[config.mk]
export PLATFORM = asap7
export DESIGN_NAME = alu_regfile_pipe
export DESIGN_NICKNAME = d
export VERILOG_FILES = /design/src/rtl/alu_regfile_pipe.sv
export SDC_FILE = /design/constraint.sdc
export NUM_CORES = 1
export LEC_CHECK = 0
export BUFFER_PORTS_ARGS = -buffer_cell BUFx4_ASAP7_75t_R
export CAP_MARGIN = 20
export CORE_ASPECT_RATIO = 1.5
export CORE_MARGIN = 1
export CORE_UTILIZATION = 43
export CORNER = BC
export CTS_BUF_LIST = BUFx8_ASAP7_75t_R BUFx16f_ASAP7_75t_R
export CTS_CLUSTER_DIAMETER = 25
export DETAILED_ROUTE_END_ITERATION = 7
export GPL_ROUTABILITY_DRIVEN = 0
export MAX_ROUTING_LAYER = M5
export PLACE_DENSITY = 0.66
export SLEW_MARGIN = 0
export SYNTH_ARGS = -nofsm -noshare
export SYNTH_HDL_FRONTEND = slang
export SYNTH_SLANG_ARGS = --single-unit
export TNS_END_PERCENT = 5
[constraint.sdc]
# times in ps, capacitances in fF
create_clock -name clk -period 450 [get_ports clk]
set_input_delay 90 -clock clk [delete_from_list [all_inputs] [get_ports clk]]
set_output_delay 90 -clock clk [all_outputs]
set_load 2 [all_outputs]
[src/rtl/alu_regfile_pipe.sv]
// Two-stage ALU execute core with an integrated register file, result forwarding
// from stage 1, and an external load/debug port.
module alu_regfile_pipe #(
  parameter int DATA_W = 8,
  parameter int ADDR_W = 3
) (
  input  logic              clk,
  input  logic              rst,
  input  logic              issue_valid,
  input  logic [2:0]        op,
  input  logic [ADDR_W-1:0] rs1,
  input  logic [ADDR_W-1:0] rs2,
  input  logic [ADDR_W-1:0] rd,
  input  logic              wb_en,
  input  logic              ext_we,
  input  logic [ADDR_W-1:0] ext_addr,
  input  logic [DATA_W-1:0] ext_data,
  input  logic [ADDR_W-1:0] read_addr,
  output logic [DATA_W-1:0] read_data,
  output logic [DATA_W-1:0] result,
  output logic              result_valid,
  output logic              zero,
  output logic              carry
);

  localparam int DEPTH = 2 ** ADDR_W;

  typedef enum logic [2:0] {
    OP_AND  = 3'b000,
    OP_OR   = 3'b001,
    OP_NAND = 3'b010,
    OP_NOR  = 3'b011,
    OP_ADD  = 3'b100,
    OP_SUB  = 3'b101,
    OP_XOR  = 3'b110,
    OP_PASS = 3'b111
  } op_e;

  logic [DATA_W-1:0] regs [DEPTH];

  // Stage 1: captured op and operands
  logic              s1_valid;
  op_e               s1_op;
  logic [ADDR_W-1:0] s1_rd;
  logic              s1_wb_en;
  logic [DATA_W-1:0] s1_a;
  logic [DATA_W-1:0] s1_b;

  logic [DATA_W-1:0] alu_res;
  logic              alu_carry;
  logic [DATA_W:0]   wide;
  logic              s1_writes;
  logic [DATA_W-1:0] opnd_a;
  logic [DATA_W-1:0] opnd_b;

  assign s1_writes = s1_valid && s1_wb_en;

  // Forward the live ALU output to a dependent op issued right behind its producer.
  assign opnd_a = (s1_writes && (s1_rd == rs1)) ? alu_res : regs[rs1];
  assign opnd_b = (s1_writes && (s1_rd == rs2)) ? alu_res : regs[rs2];

  assign read_data = regs[read_addr];

  always_comb begin
    // NOTE: every always_comb output gets a default first so no path leaves it unassigned (no latch).
    alu_res   = '0;
    alu_carry = 1'b0;
    wide      = '0;
    unique case (s1_op)
      OP_AND:  alu_res = s1_a & s1_b;
      OP_OR:   alu_res = s1_a | s1_b;
      OP_NAND: alu_res = ~(s1_a & s1_b);
      OP_NOR:  alu_res = ~(s1_a | s1_b);
      OP_ADD: begin
        wide      = {1'b0, s1_a} + {1'b0, s1_b};
        alu_res   = wide[DATA_W-1:0];
        alu_carry = wide[DATA_W];
      end
      OP_SUB: begin
        // The extra top bit of an unsigned subtract is the borrow (A < B).
        wide      = {1'b0, s1_a} - {1'b0, s1_b};
        alu_res   = wide[DATA_W-1:0];
        alu_carry = wide[DATA_W];
      end
      OP_XOR:  alu_res = s1_a ^ s1_b;
      OP_PASS: alu_res = s1_a;
      default: alu_res = '0;
    endcase
  end

  always_ff @(posedge clk) begin
    // NOTE: sequential state uses non-blocking assignments so every register samples pre-edge values.
    if (rst) begin
      s1_valid     <= 1'b0;
      s1_op        <= OP_AND;
      s1_rd        <= '0;
      s1_wb_en     <= 1'b0;
      s1_a         <= '0;
      s1_b         <= '0;
      result       <= '0;
      result_valid <= 1'b0;
      zero         <= 1'b0;
      carry        <= 1'b0;
      // NOTE: the register file must clear on reset, so it is built from flops rather than an inferred RAM.
      for (int i = 0; i < DEPTH; i++) begin
        regs[i] <= '0;
      end
    end else begin
      s1_valid <= issue_valid;
      if (issue_valid) begin
        s1_op    <= op_e'(op);
        s1_rd    <= rd;
        s1_wb_en <= wb_en;
        s1_a     <= opnd_a;
        s1_b     <= opnd_b;
      end

      result_valid <= s1_valid;
      if (s1_valid) begin
        result <= alu_res;
        zero   <= (alu_res == '0);
        carry  <= alu_carry;
      end

      if (ext_we) begin
        regs[ext_addr] <= ext_data;
      end
      // Later assignment wins: writeback beats an ext write to the same address.
      if (s1_writes) begin
        regs[s1_rd] <= alu_res;
      end
    end
  end

endmodule

After elaboration in Yosys (flattened, before gate mapping)
Memories as Yosys holds them, arrays and structs flattened. A register that Yosys moved wholly into a read port is not among the register bits.
Index checks and enable logic that the tools add are counted.

storage, ports and cells
  bits in registers = 19
  bits in latches = 0
  RAM bits = 64
  ROM bits = 0
  bits of input ports = 31
  output and inout port bits = 19
  word-level logic and storage cells = 44
  memories = 1

cells by class
  add/subtract/negate cells = 2
  multiply operators = 0
  divide/modulo/power cells = 0
  $lt $le $gt $ge = 0
  equality and inequality tests = 7
  shifts and indexed selects = 0
  muxes and demuxes = 16
  bitwise operators = 5
  reductions and logical operators = 5

memory list
  name  words  bits a word  rd ports  clocked after Yosys merged registers in  wr ports  line  RTL
  regs  8      8            3         2                                        8         39    logic [DATA_W-1:0] regs [DEPTH];

operators by type and width
  operator            number
  $pmux 8 s8          1
  $mux 8              2
  $not 8->8           2
  $reduce_or 8->1     2
  $eq 3x3->1 const B  4
  $mux 1              10
  $add 8x8->9         1
  $sub 8x8->9         1
  $and 8x8->8         1
  $logic_not 8->1     1
  $or 8x8->8          1
  $xor 8x8->8         1
  $eq 3x2->1 const B  2
  $mux 3              2
  $eq 3x1->1 const B  1
  $logic_not 3->1     1
  $pmux 1 s2          1
  $logic_and 1x1->1   1

Longest topological paths before layout
Gate-level depths: netlist of the first run.

  depth after elaboration = 6
  gate-level depth with buffers = 14

Worst setup path after synthesis of the first run
No wires, ideal clock.

  path type = register to register
  from = reg s1_a[1] (read register of regs)
  to = reg zero
  arrival time = 305.0 ps
  data required time = 434.6 ps
  path slack = 129.6 ps
  cell stages (with the launch flop) = 14
  cells stage by stage = DFFHQNx1 > INVx1 > FAx1 > INVx1 > FAx1 > INVx1 > AND3x1 > OR2x2 > AO32x1 > AO21x1 > AOI221x1 > BUFx2 > AND5x1 > AO32x1

between the ends
  cells in the longest elaborated chain, start to end = 4
  elaborated cells on any way between the ends = 9

ends and longest elaborated chain
  what                                                                 line  RTL
  start: declaration                                                   46    logic [DATA_W-1:0] s1_a;
  parallel branches: the longest is 2 deep, another holds $sub 8x8->9  --
  $pmux 8 s8 (*)                                                       69    unique case (s1_op)
  $logic_not 8->1 (*)                                                  121   zero <= (alu_res == '0);
  end signal: assignment                                               121
  end: declaration                                                     22    output logic zero,

Mark *: on every way between the ends.
A chain may end at the register's enable or synchronous reset.

==> results of run 1 <==
==> layout by cell type, fill, tap and decap left out, drive strengths merged <==
cell | synthesis | final
OA211 | 146 | 146
INV | 118 | 121
NAND2 | 119 | 119
DFFHQN | 99 | 99
AO21 | 86 | 86
OR3 | 75 | 75
BUF | 85 | 72
AND3 | 40 | 40
NOR2 | 39 | 39
OA21 | 34 | 34
AO222 | 32 | 32
AOI21 | 29 | 29
AND2 | 25 | 25
MAJ | 13 | 13
OR2 | 9 | 9
OAI21 | 9 | 9
XNOR2 | 9 | 9
AO211 | 6 | 6
AOI211 | 6 | 6
AO22 | 5 | 5
AO221 | 5 | 5
XOR2 | 5 | 5
OR4 | 5 | 5
AOI22 | 4 | 4
AOI221 | 4 | 4
AO32 | 3 | 3
FA | 3 | 3
OAI22 | 2 | 2
AND5 | 2 | 2
AND4 | 2 | 2
OA22 | 1 | 1
OA221 | 1 | 1
NOR3 | 1 | 1
==> report_power, final <==
part / internal, W / total, W / switching, W
Clock: 0.000164 / 0.000291 / 0.000128
Sequential: 0.000350 / 0.000376 / 0.0000257
Combinational: 0.000133 / 0.000279 / 0.000146
==> final timing paths <==
path | start | endpoint | slack [ps] | cells past startpoint
worst max register to register | s1_a[1] | s1_b[7] | 88 | 12
worst max-delay path | s1_a[1] | s1_b[7] | 88 | 12
worst min register to register | zero | zero | 48 | 2
worst min-delay path | zero | zero | 48 | 2
==> metrics by stage <==
| step | std cells | utilization | total power [W] |
|---|---|---|---|
| floorplan | 1022 | - | 0.000625 |
| global placement | 1144 | 0.451 | 0.000663 |
| detailed placement | 1144 | 0.451 | 0.000664 |
| CTS | 1160 | 0.462 | 0.000947 |
| global route | 1160 | 0.462 | 0.000970 |
| finish | 1160 | 0.462 | 0.000946 |
==> worst min-delay path, cell delays in order (launching register included) <==
cell      delay [ps]
DFFHQNx1          35
INVx1              7
AO32x1            17
==> cell type report <==
type	instances	area, sq um
Timing Repair Buffer	59	5.88
Clock buffer	13	2.71
Sequential cell	99	28.9
Tap cell	148	4.32
Inverter	118	5.25
Multi-Input combinational cell	720	76.9
Clock inverter	3	0.233
Fill cell	1488	145
==> logic make-up (layout without fill, tap and decap cells) <==
kind of cell             count (synthesis)  in the layout
adder cells (fa/ha/maj)                 16             16
flip-flops                              99             99
AND/OR/NAND/NOR                        317            317
XOR/XNOR                                14             14
buffers and inverters                  203            193
AO/OA/AOI/OAI                          373            373
==> state kept, by name (all words and copies together), names as in the netlist <==
signal        cells
s1_rd             3
result            8
s1_op             3
s1_valid          1
carry             1
zero              1
s1_b              8
result_valid      1
regs             64
s1_wb_en          1
s1_a              8
==> per-layer routing <==
metal,track usage,part of all wire,vias up
M6,-,0,0
M2,0.204,0.33,5323
M7,-,0,-
M1,-,-,3644
M3,0.255,0.57,484
M4,0.0149,0.063,81
M5,0.0357,0.036,0
==> impl_metrics.yaml, run 1 <==
routing:
  route.m4.wl_um: 194
  wl_m2_mm: 1.02
  drt-total-wl_mm: 3.09
  drt_iter0_markers: 246
  dr.pass1.iters: 6
  drc: 0
  ant_nets: 0
  vias_per_cell: 8.22
  wl_m3_mm: 1.76
  vias: 9532
  detail_route.wl_per_cell_um: 2.66
hold_path:
  hp-class: "reg -> reg"
sta:
  timing.final.ws_setup_ps: 88.5
  max_slew_margin: 0.415
  worst_pin_slew_ps: 187
  rsz0062_at_grt: "false"
  skew_ps: 3.97
  min_period_ps: 362
  whs_ps: 47.6
  hold_violations: 0
  finalSetupViolations: 0
  finalCritPeriodShare: 0.803
  maxSlewViolCount: 0
  fmax_mhz: 2770
  fin_setup_tns_ps: 0
clock_tree:
  cts.sink_count: 99
  cts_max_path_buffers: 2
  clock_latency_ps: 46
  htreeDepth: 3
  ctsHoldBuffers: 0
  postCtsSetupBuffers: 0
  numCtsBuffers: 9
  path_clk_slew_ps: 15
  cts_tree: "done"
  ctsRootBufferMaster: "BUFx8"
  postCtsResizedCells: 0
placed_design:
  pre_cts_ws_ps: 86.8
  post-dp-hpwl_mm: 2.30
  io_buffer_count: 49
  placed_cell_area_sq_um: 121
setup_path:
  worstPathArrival_ps: 404
  endpoint_kind: "register"
  worstSetupPathType: "reg -> reg"
  path_delay_family: "adder cells"
  cp.required_ps: 493
  critPathMostFrequentCell: "MAJx2"
  cp-start-kind: "register"
  crit_chain: "INVx1, FAx1, INVx1, FAx1, MAJx2, MAJx2, MAJx2, OA211x2, AO211x2, OR3x1, AO21x1, OA211x2"
  max_stage_delay_ps: 57
  crit_buf_inv: 2
  crit_fanout: 12
  slowest_stage: "DFFHQNx1"
power_and_ir_drop:
  leakagePower_nw: 81.8
  ir_drop_v: 0.00233
  power.density_nw_per_um2: 7630
synthesis:
  synth_largest_area_cell: "DFFHQNx1"
  ys_seq_elements: 99
  syn_area_sq_um: 118
  ys_seq_area_frac: 0.245
  synth-xor-area-share: 0.0191
  synth_common_cells: "146 x OA211x2, 119 x NAND2x1, 113 x INVx1"
  avgSynthCellArea_sq_um: 0.115
  synth_area_leaders: "DFFHQNx1 25%, OA211x2 14%, NAND2x1 8.8%, AO21x1 6.4%, OR3x1 5.6%"
  syn_inst: 1022
  ys_types: 38
  synth_fa_ha_area_frac: 0.0197
  yosysMostFrequentCell: "OA211x2"
  synth_simple_gate_area_frac: 0.238
  synth_compound_area_frac: 0.377
  yosysTopAreaCellShare: 0.245
  synth_comb_area_leader: "compound AO/OA/AOI/OAI gates"
  async_reset_ff_frac: 0
  ys_warn_count: 1
  synth-main-ff-cell: "DFFHQNx1"
  synth_fp_nets: 1056
finish:
  antenna_cells: 0
  area_growth_pct: 5.46
  fin_area_sq_um: 124
  fin_nets: 1041
  layout-drive-gt1-share: 0.357
floorplan:
  core_sq_um: 269
  start_util: 0.438
  die_height_um: 22.3
  die_area_sq_um: 345
  io_pins: 50
  die_w_um: 15.5
  row_count: 74
grt:
  overflow: 0
  grt_pass1_wl_mm: 4.63
  grt_usage: 0.139
  grt_max_degree: 45
  grt_pass1_vias: 8368
status:
  status: "completed"
job:
  drv_cap: 0
Note: power is estimated with default switching activity, not from simulation.
==> run 2, diff against run 1 <==
==> constraint.sdc (replaced) <==
# times in ps, capacitances in fF
create_clock -name clk -period 340 [get_ports clk]
set_input_delay 68 -clock clk [delete_from_list [all_inputs] [get_ports clk]]
set_output_delay 68 -clock clk [all_outputs]
set_load 2 [all_outputs]
==> run 2 against run 1 <==
  * Fmax is 9.6% higher
  * Flip-flop and latch count stayed put
  * Via count is 0.15% higher
  * Sequential power is 31% higher
==> impl_metrics.yaml, run 2 (same netlist as run 1, synthesis figures left out) <==
sta:
  finalCritPeriodShare: 0.970
  finalSetupViolations: 0
  max_slew_margin: 0.718
  hold_violations: 0
  min_period_ps: 330
  maxSlewViolCount: 0
  rsz0062_at_grt: "false"
  whs_ps: 44.9
  fmax_mhz: 3030
  worst_pin_slew_ps: 90.2
  skew_ps: 5.99
  fin_setup_tns_ps: 0
floorplan:
  io_pins: 50
  core_sq_um: 269
  die_area_sq_um: 345
  row_count: 74
  start_util: 0.438
  die_w_um: 15.5
  die_height_um: 22.3
setup_path:
  max_stage_delay_ps: 41
  cp-start-kind: "register"
  worstSetupPathType: "reg -> reg"
  crit_chain: "INVx2, FAx1, INVx1, FAx1, MAJx2, MAJx2, MAJx2, OA211x2, AO211x2, OR3x1, BUFx3, AO222x2"
  cp.required_ps: 383
  ff2ff_setup_slack_ps: 10
  endpoint_kind: "register"
  reg2reg_depth: 12
  critPathMostFrequentCell: "MAJx2"
  r2r_end: "regs[5][7]"
  reg2reg_from: "s1_b[1]"
  crit_fanout: 8
  slowest_stage: "DFFHQNx1"
  worstPathArrival_ps: 372
finish:
  layout-drive-gt1-share: 0.369
  layout.cells.non_filler: 1178
  antenna_cells: 0
  final_core_utilization: 0.468
  area_growth_pct: 6.88
  top_register: "regs"
  fin_nets: 1059
  final_cell_mix: "146 x OA211x2, 119 x NAND2x1, 113 x INVx1, 99 x DFFHQNx1, 86 x AO21x1"
  final_common_cell: "OA211x2"
  largest_reg_flops: 64
clock_tree:
  ctsRootBufferMaster: "BUFx8"
  htreeDepth: 3
  cts_max_path_buffers: 2
  ctsHoldBuffers: 0
  postCtsSetupBuffers: 0
  clock_latency_ps: 47
  numCtsBuffers: 9
  path_clk_slew_ps: 17
  postCtsResizedCells: 0
  cts.sink_count: 99
  cts_tree: "done"
grt:
  grt_pass1_wl_mm: 4.61
  overflow: 0
  grt_pass1_vias: 8429
  grt_max_degree: 39
  grt_usage: 0.138
hold_path:
  hold_path_end: "s1_rd[0]"
  hold_depth: 2
  hp-class: "in -> reg"
  min_from: "rd[0]"
placed_design:
  placedCellCount: 1162
  post-dp-hpwl_mm: 2.35
  io_buffer_count: 49
routing:
  vias_per_cell: 8.10
  drc: 0
  drt_iter0_markers: 195
  dr.pass1.iters: 4
  route.m4.wl_um: 198
  vias: 9546
  wl_m2_mm: 1.02
  detail_route.wl_per_cell_um: 2.61
  wl_m3_mm: 1.77
  drt-total-wl_mm: 3.08
  highest_layer: "M5"
  ant_nets: 0
job:
  drv_cap: 0
power_and_ir_drop:
  ir_drop_v: 0.00273
  power.density_nw_per_um2: 10000
  leakagePower_nw: 83.5
  finalPower_w: 0.00126
status:
  status: "completed"
## run 2: cell types whose count changed in the layout (fill, tap and decap cells not counted)
| cell | change |
|---|---|
| BUFx8 | -1 |
| INVx3 | -1 |
| INVx5 | +2 |
| INVx2 | +1 |
| BUFx6f | +2 |
| INVx1 | -1 |
| BUFx3 | +16 |
## run 2: power breakdown
part           internal (W)  total, W  switching (W)
Combinational      0.000182  0.000382       0.000200
Sequential         0.000463  0.000492      0.0000284
Clock              0.000207  0.000385       0.000178
Total              0.000853   0.00126       0.000406
## run 2: metal layers
layer,global-route usage,up-vias
M4,0.0131,70
M5,0.0308,0
M6,-,0
M3,0.254,514
M2,0.208,5282
M7,-,-
M1,-,3680
## run 2: critical path: cells and delay by family (launching register included)
kind,cells,cell delay [ps]
compound gates,3,70
fa+ha+maj,5,123
buf+inv,3,56
flops,1,41
simple gates,1,31
## run 2: layout make-up
type	count	area, sq um
Clock inverter	4	0.379
Fill cell	1500	143
Sequential cell	99	28.9
Multi-Input combinational cell	720	76.9
Inverter	118	5.25
Tap cell	148	4.32
Clock buffer	12	2.54
Timing Repair Buffer	77	7.57
## run 2: how the worst max path moves through the flow
stage / startpoint / end / slack [ps] / depth (start not counted)
2_1_floorplan: s1_a[1] / zero / 20 / 13
5_1_grt: s1_b[1] / regs[7][7] / 2 / 12
6_report: s1_b[1] / regs[5][7] / 10 / 12
3_5_place_dp: s1_b[1] / regs[4][7] / 10 / 12
3_3_place_gp: s1_b[1] / regs[4][7] / 13 / 12
4_1_cts: s1_b[1] / regs[6][7] / 14 / 12
## run 2: through the flow
stage                     worst slack [ps]  instance area, sq um
after floorplan                       19.6                   118
after global placement                13.2                   123
after detailed placement              10.2                   123
after CTS                             14.5                   126
after global routing                  1.56                   126
final                                 10.3                   126
==> run 3, diff against run 2 <==
==> constraint.sdc (replaced) <==
# times in ps, capacitances in fF
create_clock -name clk -period 340 [get_ports clk]
set_input_delay 17 -clock clk [delete_from_list [all_inputs] [get_ports clk]]
set_output_delay 17 -clock clk [all_outputs]
set_load 2 [all_outputs]
==> run 3 against run 2 <==
  * Hold slack got worse by 40 ps
  * Clock-buffer cell count decreased by 2
  * Register-to-register slack improved by 8 ps
  * Routed wire length increased by 1.9%
  * Clock skew decreased by 2.7 ps
  * Critical path depth unchanged
  * Critical path type unchanged
  * Largest power group unchanged
==> impl_metrics.yaml, run 3 (same netlist as run 1, synthesis figures left out) <==
clock_tree:
  numCtsBuffers: 9
  ctsRootBufferMaster: "BUFx8"
  cts.sink_count: 99
  ctsHoldBuffers: 8
  htreeDepth: 3
  path_clk_slew_ps: 15
  clock_latency_ps: 45
  cts_max_path_buffers: 2
  postCtsResizedCells: 0
  postCtsSetupBuffers: 0
  cts_tree: "done"
placed_design:
  post-dp-hpwl_mm: 2.33
  io_buffer_count: 49
  placedCellCount: 1158
hold_path:
  hold_depth: 2
  min_from: "issue_valid"
  hp-class: "in -> reg"
  hold_path_end: "s1_valid"
floorplan:
  row_count: 74
  core_sq_um: 269
  die_area_sq_um: 345
  io_pins: 50
  die_w_um: 15.5
  die_height_um: 22.3
  start_util: 0.438
sta:
  worst_pin_slew_ps: 126
  maxSlewViolCount: 0
  skew_ps: 3.27
  fin_setup_tns_ps: 0
  fmax_mhz: 3110
  hold_violations: 0
  max_slew_margin: 0.607
  finalCritPeriodShare: 0.946
  whs_ps: 4.43
  min_period_ps: 322
  rsz0062_at_grt: "false"
  finalSetupViolations: 0
setup_path:
  critPathMostFrequentCell: "MAJx2"
  reg2reg_depth: 12
  cp.required_ps: 383
  ff2ff_setup_slack_ps: 18
  crit_fanout: 8
  worstPathArrival_ps: 364
  endpoint_kind: "register"
  r2r_end: "regs[4][7]"
  cp-start-kind: "register"
  reg2reg_from: "s1_b[1]"
  max_stage_delay_ps: 41
  slowest_stage: "DFFHQNx1"
  worstSetupPathType: "reg -> reg"
  crit_chain: "INVx2, FAx1, INVx1, FAx1, MAJx2, MAJx2, MAJx2, OA211x2, AO211x2, OR3x1, BUFx3, AO222x2"
routing:
  drt-total-wl_mm: 3.14
  drt_iter0_markers: 308
  vias: 9830
  detail_route.wl_per_cell_um: 2.65
  drc: 0
  ant_nets: 0
  dr.pass1.iters: 4
  vias_per_cell: 8.30
finish:
  layout.cells.non_filler: 1185
  largest_reg_flops: 64
  layout-drive-gt1-share: 0.372
  area_growth_pct: 6.73
  top_register: "regs"
  antenna_cells: 0
  fin_nets: 1066
  final_cell_mix: "146 x OA211x2, 119 x NAND2x1, 114 x INVx1, 99 x DFFHQNx1, 86 x AO21x1"
  final_common_cell: "OA211x2"
power_and_ir_drop:
  ir_drop_v: 0.00377
  power.density_nw_per_um2: 9570
  leakagePower_nw: 82.9
  finalPower_w: 0.00120
status:
  status: "completed"
grt:
  grt_usage: 0.140
  grt_max_degree: 43
  grt_pass1_wl_mm: 4.66
  overflow: 0
  grt_pass1_vias: 8505
job:
  drv_cap: 0
## run 3: how the worst max path moves through the flow
| stage | endpoint | slack [ps] | depth (start not counted) | start |
|---|---|---|---|---|
| 3_5_place_dp | regs[4][7] | 12 | 12 | s1_b[1] |
| 3_3_place_gp | regs[6][7] | 13 | 12 | s1_b[1] |
| 5_1_grt | regs[4][7] | 8 | 12 | s1_b[1] |
| 4_1_cts | regs[5][7] | 17 | 12 | s1_b[1] |
| 2_1_floorplan | zero | 20 | 13 | s1_a[1] |
| 6_report | regs[4][7] | 18 | 12 | s1_b[1] |
## run 3: area by class of cell
type	count	area [sq um]
well taps	148	4.32
inverters	118	5.25
repair buffers	84	7.96
fillers	1448	143
clock inverters	6	0.452
multi-input cells	720	76.9
flip-flops and latches	99	28.9
clock buffers	10	1.90
## run 3: stage by stage
step / cell area (sq um) / worst slack (ps) / utilization
2_1_floorplan: 118 / 19.6 / -
3_3_place_gp: 122 / 12.7 / 0.456
3_5_place_dp: 122 / 12.0 / 0.456
4_1_cts: 125 / 16.6 / 0.467
5_1_grt: 126 / 7.55 / 0.467
6_report: 126 / 18.3 / 0.467
## run 3: power by group
part / switching, W / internal (W)
logic: 0.000202 / 0.000184
clock network: 0.000169 / 0.000156
registers: 0.0000282 / 0.000463
## run 3: critical path, delay by kind of cell, from the launching register on
kind / cells / cell delay [ps]
compound gates: 3 / 70
fa+ha+maj: 5 / 121
buf+inv: 3 / 55
flops: 1 / 41
simple gates: 1 / 31
## run 3: per-layer routing
layer,share of wire,track usage,routed length (um)
M3,0.57,0.254,1770
M2,0.33,0.215,1020
M4,0.075,0.0143,235
M7,0,-,0
M5,0.032,0.0318,101
M6,0,-,0
